[src/rtl/idle_shutdown.sv]
// Inactivity watchdog: counts idle seconds while powered and pulses a power-off
// request, re-issuing it until the starter acknowledges by returning to mode 00.
module idle_shutdown #(
    parameter int unsigned CLK_HZ      = 100_000_000,
    parameter int unsigned IDLE_SEC    = 10,
    parameter int unsigned WARN_SEC    = 3,
    parameter int unsigned ACK_TIMEOUT = 16
) (
    input  logic       clk,
    input  logic       rst_n,
    input  logic [1:0] model,
    input  logic       throttle,
    input  logic       brake,
    input  logic       clutch,
    input  logic       reverse,
    input  logic       turn_left,
    input  logic       turn_right,
    output logic       power_off_req,
    output logic       idle_warn,
    output logic [3:0] idle_left
);

    localparam int unsigned PRESC_W = (CLK_HZ > 1) ? $clog2(CLK_HZ) : 1;
    localparam int unsigned ACK_W   = (ACK_TIMEOUT > 1) ? $clog2(ACK_TIMEOUT) : 1;

    typedef enum logic [1:0] {
        OFF      = 2'd0,
        COUNT    = 2'd1,
        REQ      = 2'd2,
        WAIT_ACK = 2'd3
    } state_t;

    state_t               state, state_n;
    logic [PRESC_W-1:0]   presc, presc_n;
    logic [ACK_W-1:0]     ack_cnt, ack_cnt_n;
    logic [3:0]           idle_left_n;
    logic                 req_n;
    logic                 warn_n;
    logic                 activity;
    logic                 powered;

    // Auto mode counts as permanent activity, so it never times out.
    assign activity = throttle | brake | clutch | reverse | turn_left | turn_right
                    | (model == 2'b11);
    assign powered  = (model != 2'b00);

    always_ff @(posedge clk or negedge rst_n) begin
        if (!rst_n) begin
            state         <= OFF;
            presc         <= '0;
            ack_cnt       <= '0;
            idle_left     <= 4'd0;
            power_off_req <= 1'b0;
            idle_warn     <= 1'b0;
        end else begin
            state         <= state_n;
            presc         <= presc_n;
            ack_cnt       <= ack_cnt_n;
            idle_left     <= idle_left_n;
            power_off_req <= req_n;
            idle_warn     <= warn_n;
        end
    end

    always_comb begin
        state_n     = state;
        presc_n     = presc;
        ack_cnt_n   = ack_cnt;
        idle_left_n = idle_left;
        req_n       = 1'b0;

        case (state)
            OFF: begin
                idle_left_n = 4'd0;
                presc_n     = '0;
                ack_cnt_n   = '0;
                if (powered) begin
                    state_n     = COUNT;
                    idle_left_n = 4'(IDLE_SEC);
                end
            end
            COUNT: begin
                if (!powered) begin
                    state_n     = OFF;
                    idle_left_n = 4'd0;
                    presc_n     = '0;
                end else if (activity) begin
                    idle_left_n = 4'(IDLE_SEC);
                    presc_n     = '0;
                end else if (presc == PRESC_W'(CLK_HZ - 1)) begin
                    presc_n     = '0;
                    idle_left_n = idle_left - 4'd1;
                    if (idle_left == 4'd1) begin
                        state_n = REQ;
                        req_n   = 1'b1;
                    end
                end else begin
                    presc_n = presc + PRESC_W'(1);
                end
            end
            REQ: begin
                ack_cnt_n = '0;
                state_n   = powered ? WAIT_ACK : OFF;
            end
            WAIT_ACK: begin
                // Shutdown is committed here; driver activity is deliberately ignored.
                if (!powered) begin
                    state_n   = OFF;
                    ack_cnt_n = '0;
                end else if (ack_cnt == ACK_W'(ACK_TIMEOUT - 1)) begin
                    state_n = REQ;
                    req_n   = 1'b1;
                end else begin
                    ack_cnt_n = ack_cnt + ACK_W'(1);
                end
            end
            default: state_n = OFF;
        endcase

        warn_n = (state_n == REQ) || (state_n == WAIT_ACK)
              || ((state_n == COUNT) && (idle_left_n <= 4'(WARN_SEC)));
    end

endmodule

[config.mk]
export PLATFORM = ihp-sg13g2
export DESIGN_NAME = idle_shutdown
export DESIGN_NICKNAME = d
export VERILOG_FILES = /design/src/rtl/idle_shutdown.sv
export SDC_FILE = /design/constraint.sdc
export NUM_CORES = 1
export LEC_CHECK = 0
export ABC_CLOCK_PERIOD_IN_PS = 1600
export CORE_MARGIN = 22
export CORE_UTILIZATION = 56
export CTS_BUF_LIST = sg13g2_buf_2 sg13g2_buf_4 sg13g2_buf_8
export CTS_CLUSTER_DIAMETER = 60
export CTS_CLUSTER_SIZE = 7
export DETAILED_ROUTE_END_ITERATION = 8
export DONT_BUFFER_PORTS = 1
export GPL_TIMING_DRIVEN = 0
export PLACE_DENSITY = 0.74
export SYNTH_ARGS = -nofsm -noshare
export SYNTH_HDL_FRONTEND = slang
export SYNTH_SLANG_ARGS = --single-unit
[constraint.sdc]
create_clock -name clk -period 1.6 [get_ports clk]
set_clock_uncertainty 0.05 [all_clocks]
set_input_delay 0.08 -clock clk [delete_from_list [all_inputs] [get_ports clk]]
set_output_delay 0.08 -clock clk [all_outputs]
set_load 0.01 [all_outputs]
==> flow_metrics.tcl, run 1 <==
set metrics [dict create \
    whs_ps 179 \
    clockBufferDepth 2 \
    die_w_microns 129 \
    fp.coreArea_sq_um 6990 \
    cts_tree "built" \
    max-vdd-ir-drop_uv 3530 \
    cp.buffers_inverters 4 \
    route.metal3.wl_mm 3.66 \
    drc 0 \
    crit_required_ps 1640 \
    reg2reg_depth 10 \
    grt_max_degree 40 \
    drv_fanout 0 \
    tightest_slew_ps 243 \
    antenna_found_initial 0 \
    crit_slowest_cell "dfrbpq_2" \
    p_switching_uw 267 \
    min_path_type "input port to register" \
    dieArea_sq_um 16500 \
    synthesis.nets 267 \
    synth.distinct_cells 32 \
    post_drt_via_cell_ratio 6.90 \
    gp_congestion 0.561 \
    swShare 0.147 \
    cts_root_buf "buf_4" \
    grtUsageTotal 0.0674 \
    die_h_microns 129 \
    yosysWarnings 1 \
    rr_endpoint "presc[21]" \
    clkPwrFrac 0.240 \
    slowest_delay_ps 230 \
    crit_start "state[0]" \
    startpoint_type "register" \
    timing.final.crit_share 0.949 \
    holdCritStartpoint "model[1]" \
    ys_top_cells_by_count "dfrbpq_1 (39), o21ai_1 (39), nand2_1 (28), nand3_1 (19), a21oi_1 (15)" \
    nNetsFinal 319 \
    p_seq_frac 0.734 \
    cp_top_family "simple AND/OR/NAND/NOR gates" \
    p_leak_uw 0.172 \
    r2r_setup_slack_ps 80 \
    comb_power_share 0.026 \
    syn_area_per_cell_sq_um 15.6 \
    cp_cell_sequence "nor2b_1, nand4_1, or2_1, buf_4, buf_2, nor2_2, buf_8, buf_4, nand4_1, o21ai_1" \
    drt_iter0_markers 112 \
    dominantRegCellSynth "dfrbpq_1" \
    ant_nets 0 \
    p_total_uw 1810 \
    fillers 380 \
    placed_area_sq_um 4070 \
    dpl.hpwl_mm 5.25 \
    grt_pass1_wl_mm 12.0 \
    yosys.area.top_type "dfrbpq_1" \
    synth.area.top_cells "dfrbpq_1 (48%), o21ai_1 (8.8%), nand2_1 (5.1%)" \
    p_int_uw 1550 \
    stdcell_area_sq_um 4510 \
    htreeDepth 3 \
    max-slew-margin-rel 0.903 \
    power_density_nw_per_um2 402 \
    cp.arrival_ps 1560 \
    multiInputGateArea_sq_um 1910 \
    crit_path_end_kind "register" \
    netlist_area_sq_um 4000 \
    numCtsBuffers 9 \
    period_minus_slack_ps 1520 \
    portBuffers 0 \
    final-seq-area_sq_um 1920 \
    fp-row-count 22 \
    r2r-start "state[0]" \
    status "finished, final reports clean" \
    dpl.cell_count 266 \
    ys_seq_area_frac 0.478 \
    pin_count 16 \
    synth_seq_cells 39 \
    critical_path_class "register to register" \
    drt-metal2-wl_mm 3.83 \
    layout-drive-gt1-share 0.133 \
    vias 2125 \
    overflow 0 \
    synthCells 257 \
    max_freq_mhz 658 \
    min_to "power_off_req" \
    setup-violations-final 0 \
    wire_per_inst_microns 26.1 \
    finalMaxSlewViolations 0 \
    instances_no_fill 308 \
    start_util 0.573 \
    grt_pass1_vias 1938 \
    area_growth_syn_to_layout_pct 12.8 \
    tap_cells 0 \
    finalHoldViolations 0 \
    min_path_cells 3 \
    crit_fanout 8 \
    drt-total-wl_mm 8.04 \
    cts_sinks 39 \
    yosys.area.top_type_share 0.478 \
    clkTransAtPathRegs_ps 40 \
    rsz0062_at_grt "yes" \
    worstSkewPairLatency_ps 220 \
    route.metal4.wl_microns 536 \
    diodes 0 \
    firstDrtPassIters 5 \
    max_cap_viol_count 0 \
]
==> metrics by stage <==
step | setup TNS, ps | setup WS [ps] | utilization
after floorplan | 0 | 247 | -
after global placement | 0 | 25.3 | 0.573
after detailed placement | -4510 | -346 | 0.582
after CTS | 0 | 2.03 | 0.619
after global routing | -27.7 | -24.3 | 0.646
final | 0 | 81.2 | 0.646
==> power groups by stage <==
stage	logic, uW	registers [uW]	clock network (uW)
floorplan	20.0	1340	0
global placement	23.5	1350	0
detailed placement	24.9	1350	0
CTS	41.4	1330	441
global route	52.1	1330	484
finish	46.7	1330	436
==> registers in the layout, summed over array words and instances (netlist names) <==
signal,flops
idle_left,4
power_off_req,1
idle_warn,1
state,2
presc,27
ack_cnt,4
==> layout make-up <==
class                   count  share of cell area
repair buffers             41              0.0776
flip-flops and latches     39               0.426
inverters                  13              0.0157
plain buffers              10              0.0261
clock inverters             1             0.00121
multi-input cells         195               0.424
clock buffers               9              0.0290
==> cells in the final DEF, fill, tap and decap left out, types with 9 or more instances in the layout <==
master    instances
a21o_1            9
a21oi_1          15
buf_1            34
buf_2             9
buf_4            12
dfrbpq_1         32
inv_1            14
nand2_1          28
nand3_1          19
nand4_1          14
nor2_1           13
nor3_1           14
o21ai_1          39
==> how the worst max path moves through the flow <==
stage                     end  slack [ps]  cells past startpoint
finish              presc[21]          80                     10
global route        presc[21]         -20                     10
CTS                 presc[23]           2                      6
detailed placement  presc[21]        -350                     10
global placement    presc[23]          30                      6
floorplan           presc[23]         250                      6
==> worst min-delay path: stages <==
cell	delay, ps
or2_1	90
buf_1	150
and2_1	100
==> kinds of logic (layout without fill, tap and decap cells) <==
group	after synthesis	count (layout)	share of synthesized area
AND/OR/NAND/NOR	122	122	0.288
AO/OA/AOI/OAI	67	67	0.163
buffers and inverters	23	74	0.0472
flip-flops	39	39	0.478
XOR/XNOR	3	3	0.0109
multiplexers	3	3	0.0136
==> repair_timing <==
item                       CTS  global route
setup endpoints to repair   30            20
pin swaps                    5            12
setup buffers                8            14
hold buffers                 3             0
hold endpoints to repair    42             0
gates resized for setup      4            11
==> metal layers <==
metal,vias up,part of all wire,global-route usage
Metal1,1054,-,-
Metal2,973,0.48,0.171
Metal3,96,0.46,0.106
Metal4,2,0.067,0.00147
Metal5,-,0.00087,0
Note: power is estimated with default switching activity, not from simulation.
==> run 2: changes to the inputs <==
CORE_ASPECT_RATIO = 0.8   (was unset)
==> flow_metrics.tcl, run 2 (synthesis results as in run 1) <==
set metrics [dict create \
    status "finished, final reports clean" \
    cts_tree "built" \
    critical_path_class "register to register" \
    crit_fanout 8 \
    layout_commonest_cell "o21ai_1" \
    stdcell_area_sq_um 4510 \
    p_leak_uw 0.162 \
    drt-total-wl_mm 7.84 \
    instances_no_fill 307 \
    firstDrtPassIters 4 \
    max-slew-margin-rel 0.902 \
    tightest_slew_ps 247 \
    grt_pass1_vias 1907 \
    worstSkewPairLatency_ps 230 \
    vias 1985 \
    clkPwrFrac 0.233 \
    finalMaxSlewViolations 0 \
    gp_congestion 0.505 \
    antenna_found_initial 0 \
    p_seq_frac 0.741 \
    startpoint_type "register" \
    min_to "power_off_req" \
    reg2reg_depth 8 \
    min_path_type "input port to register" \
    fp-row-count 19 \
    comb_power_share 0.026 \
    clkTransAtPathRegs_ps 40 \
    diodes 0 \
    largest_reg_flops 27 \
    htreeDepth 3 \
    period_minus_slack_ps 1510 \
    tap_cells 0 \
    largest-register "presc" \
    rr_endpoint "power_off_req" \
    p_switching_uw 251 \
    die_h_microns 120 \
    area_growth_syn_to_layout_pct 12.8 \
    drc 0 \
    cts_sinks 39 \
    power_density_nw_per_um2 398 \
    setup_ws_ps 90.7 \
    ant_nets 0 \
    placed_area_sq_um 4070 \
    pin_count 16 \
    holdCritStartpoint "model[1]" \
    whs_ps 154 \
    grt_max_degree 40 \
    reg_top3 "presc (27), ack_cnt (4), idle_left (4)" \
    layout-drive-gt1-share 0.140 \
    dieArea_sq_um 16600 \
    max-vdd-ir-drop_uv 3110 \
    max_freq_mhz 663 \
    dpl.hpwl_mm 5.21 \
    grtUsageTotal 0.0639 \
    place_ws_ps -279 \
    timing.final.crit_share 0.943 \
    drt_iter0_markers 113 \
    finalHoldViolations 0 \
    setup-violations-final 0 \
    max_cap_viol_count 0 \
    r2r-start "presc[4]" \
    wire_per_inst_microns 25.5 \
    nNetsFinal 318 \
    die_w_microns 139 \
    r2r_setup_slack_ps 90 \
    post_drt_via_cell_ratio 6.47 \
    overflow 0 \
    dpl.cell_count 266 \
    min_path_cells 3 \
    cp.arrival_ps 1570 \
    p_int_uw 1550 \
    crit_required_ps 1670 \
    fp.coreArea_sq_um 6760 \
    start_util 0.592 \
    swShare 0.140 \
    final_cell_mix "o21ai_1 (39), buf_1 (34), dfrbpq_1 (29), nand2_1 (28), nand3_1 (19)" \
    drv_fanout 0 \
    cts_root_buf "buf_4" \
    grt_pass1_wl_mm 11.8 \
    clockBufferDepth 2 \
    portBuffers 0 \
    crit_path_end_kind "register" \
    numCtsBuffers 9 \
]
-- run 2: area by class of cell --
| type | count | area [sq um] |
|---|---|---|
| Fill cell | 342 | 2240 |
| Sequential cell | 39 | 1930 |
| Multi-Input combinational cell | 195 | 1910 |
| Timing Repair Buffer | 40 | 347 |
| Clock buffer | 9 | 131 |
| Buffer | 10 | 118 |
| Inverter | 13 | 70.8 |
| Clock inverter | 1 | 5.44 |
-- run 2: power groups by stage --
| stage | Sequential [uW] | Combinational (uW) | Clock, uW |
|---|---|---|---|
| detailed placement | 1350 | 25.4 | 0 |
| global route | 1330 | 52.6 | 468 |
| floorplan | 1340 | 20.0 | 0 |
| finish | 1330 | 47.1 | 419 |
| global placement | 1350 | 23.5 | 0 |
| CTS | 1330 | 41.9 | 430 |
-- run 2: what timing repair did --
item                       4_1_cts  5_1_grt
resized for setup                3       14
pin swaps                        4       10
cloned                           0        0
hold endpoints to repair        42        0
setup buffers                    4       18
setup endpoints to repair       29       24
hold buffers                     3        0
-- run 2: routing by layer --
layer,share of wire,wire (microns),track usage,up-vias
Metal1,-,-,-,1056
Metal2,0.52,4100,0.158,887
Metal3,0.45,3490,0.105,42
Metal4,0.031,241,0,0
Metal5,0,0,0,-
-- run 2: critical path: stages (launching register included) --
cell,delay (ps)
dfrbpq_2,210
nand4_1,180
nor4_2,180
and3_2,200
buf_8,80
buf_4,110
nand3_1,110
o21ai_1,160
and2_1,120
-- run 2: how the worst max path moves through the flow --
stage | startpoint | end | slack (ps)
global placement | presc[1] | presc[23] | 40
detailed placement | state[0] | presc[15] | -280
global route | presc[4] | power_off_req | -20
finish | presc[4] | power_off_req | 90
floorplan | presc[2] | presc[23] | 250
CTS | presc[1] | presc[23] | 3
-- run 2: stage by stage --
step	power [uW]	util	setup TNS (ps)
2_1_floorplan	1360	-	0
3_3_place_gp	1370	0.592	0
3_5_place_dp	1370	0.602	-3510
4_1_cts	1800	0.636	0
5_1_grt	1850	0.668	-19.8
6_report	1800	0.668	0
==> run 3: changes to the inputs <==
CELL_PAD_IN_SITES_DETAIL_PLACEMENT = 1   (was unset)
CELL_PAD_IN_SITES_GLOBAL_PLACEMENT = 2   (was unset)
CORE_UTILIZATION = 43   (was 56)
PLACE_DENSITY = unset   (was 0.74)
PLACE_DENSITY_LB_ADDON = 0.1   (was unset)
==> flow_metrics.tcl, run 3 (synthesis results as in run 1) <==
set metrics [dict create \
    status "finished, final reports clean" \
    period_minus_slack_ps 1560 \
    layout_commonest_cell "buf_1" \
    startpoint_type "register" \
    post_drt_via_cell_ratio 6.61 \
    rr_endpoint "presc[23]" \
    r2r_setup_slack_ps 40 \
    finalMaxSlewViolations 0 \
    largest-register "presc" \
    crit_required_ps 1670 \
    clkTransAtPathRegs_ps 40 \
    reg2reg_depth 7 \
    gp_congestion 0.525 \
    grt_pass1_vias 2164 \
    cts_tree "built" \
    dpl.hpwl_mm 5.97 \
    top_layer "Metal4" \
    start_util 0.447 \
    placed_area_sq_um 4070 \
    ant_nets 0 \
    cts_root_buf "buf_4" \
    crit_start "presc[7]" \
    drt-metal2-wl_mm 4.53 \
    diodes 0 \
    place_ws_ps -368 \
    numCtsBuffers 9 \
    route.metal3.wl_mm 4.38 \
    power_density_nw_per_um2 396 \
    grt_max_degree 40 \
    reg_top3 "presc (27), ack_cnt (4), idle_left (4)" \
    r2r-start "presc[7]" \
    tightest_slew_ps 261 \
    tns_ps 0 \
    max-slew-margin-rel 0.896 \
    cts_sinks 39 \
    die_w_microns 152 \
    die_h_microns 130 \
    nNetsFinal 330 \
    htreeDepth 3 \
    vias 2110 \
    layout-drive-gt1-share 0.138 \
    portBuffers 0 \
    fillers 627 \
    min_path_type "input port to register" \
    pin_count 16 \
    max_freq_mhz 642 \
    finalHoldViolations 0 \
    drv_fanout 0 \
    firstDrtPassIters 4 \
    critical_path_class "register to register" \
    antenna_found_initial 0 \
    timing.final.crit_share 0.974 \
    crit_path_end_kind "register" \
    fp-row-count 22 \
    final_cell_mix "buf_1 (45), o21ai_1 (39), dfrbpq_1 (29), nand2_1 (28), nand3_1 (19)" \
    drc 0 \
    wire_per_inst_microns 28.5 \
    setup-violations-final 0 \
    grtUsageTotal 0.0612 \
    dieArea_sq_um 19800 \
    route.metal4.wl_microns 182 \
    overflow 0 \
    stdcell_area_sq_um 4600 \
    area_growth_syn_to_layout_pct 14.9 \
    crit_end "presc[23]" \
    crit_fanout 5 \
    drt_iter0_markers 81 \
    worstSkewPairLatency_ps 230 \
    max-vdd-ir-drop_uv 5100 \
    fp.coreArea_sq_um 8940 \
    cp.arrival_ps 1630 \
    largest_reg_flops 27 \
    p_leak_uw 0.260 \
    setup_ws_ps 41.3 \
    drt-total-wl_mm 9.10 \
    clockBufferDepth 2 \
    grt_pass1_wl_mm 13.8 \
    tap_cells 0 \
    max_cap_viol_count 0 \
]
==> run 3: cell count changes in the layout (fill, tap and decap cells not counted) <==
cell,delta
buf_2,+2
buf_1,+11
buf_4,-1
==> run 3: through the flow <==
step	instances	hold slack [ps]	util	power [uW]
2_1_floorplan	257	127	-	1360
3_3_place_gp	257	145	0.447	1370
3_5_place_dp	266	145	0.455	1370
4_1_cts	293	160	0.490	1820
5_1_grt	319	163	0.514	1880
6_report	319	165	0.514	1820
==> run 3: area by class of cell <==
| cell class | count | area (sq um) | share of cell area |
|---|---|---|---|
| Buffer | 10 | 118 | 0.0257 |
| Timing Repair Buffer | 52 | 430 | 0.0935 |
| Sequential cell | 39 | 1930 | 0.419 |
| Clock inverter | 1 | 5.44 | 0.00118 |
| Multi-Input combinational cell | 195 | 1910 | 0.416 |
| Inverter | 13 | 70.8 | 0.0154 |
| Clock buffer | 9 | 131 | 0.0284 |
==> run 3: where the power goes <==
group          switching [uW]  internal (uW)  total, uW
combinational            31.3           17.4       48.7
clock                     234            208        443
sequential               10.1           1320       1330
==> run 3: how the worst min path moves through the flow <==
| stage | from | to | slack (ps) | cells after the start |
|---|---|---|---|---|
| finish | model[1] | power_off_req | 160 | 3 |
| global route | model[1] | power_off_req | 160 | 3 |
| CTS | model[1] | power_off_req | 160 | 3 |
| detailed placement | rst_n | presc[21] | 150 | 0 |
| global placement | rst_n | presc[21] | 150 | 0 |
| floorplan | rst_n | ack_cnt[0] | 130 | 0 |
==> run 3: critical path, cell delays in order, from the launching register on <==
cell      delay, ps
dfrbpq_1        240
nand4_1         130
buf_2           120
nor4_2          220
nor2b_2         220
nand4_1         190
a21o_1          160
a21o_1          110
==> run 3: timing repair <==
action                                 4_1_cts  5_1_grt
pin swaps                                   10       11
setup endpoints to repair                   31       19
endpoints found under the hold margin       42        0
setup buffers                               14       21
resized for setup                            7       11
hold buffers                                 3        0
==> run 3: metal layers <==
metal,vias to the layer above,GRT usage
Metal5,-,0
Metal4,0,0
Metal3,32,0.104
Metal2,1001,0.146
Metal1,1077,-
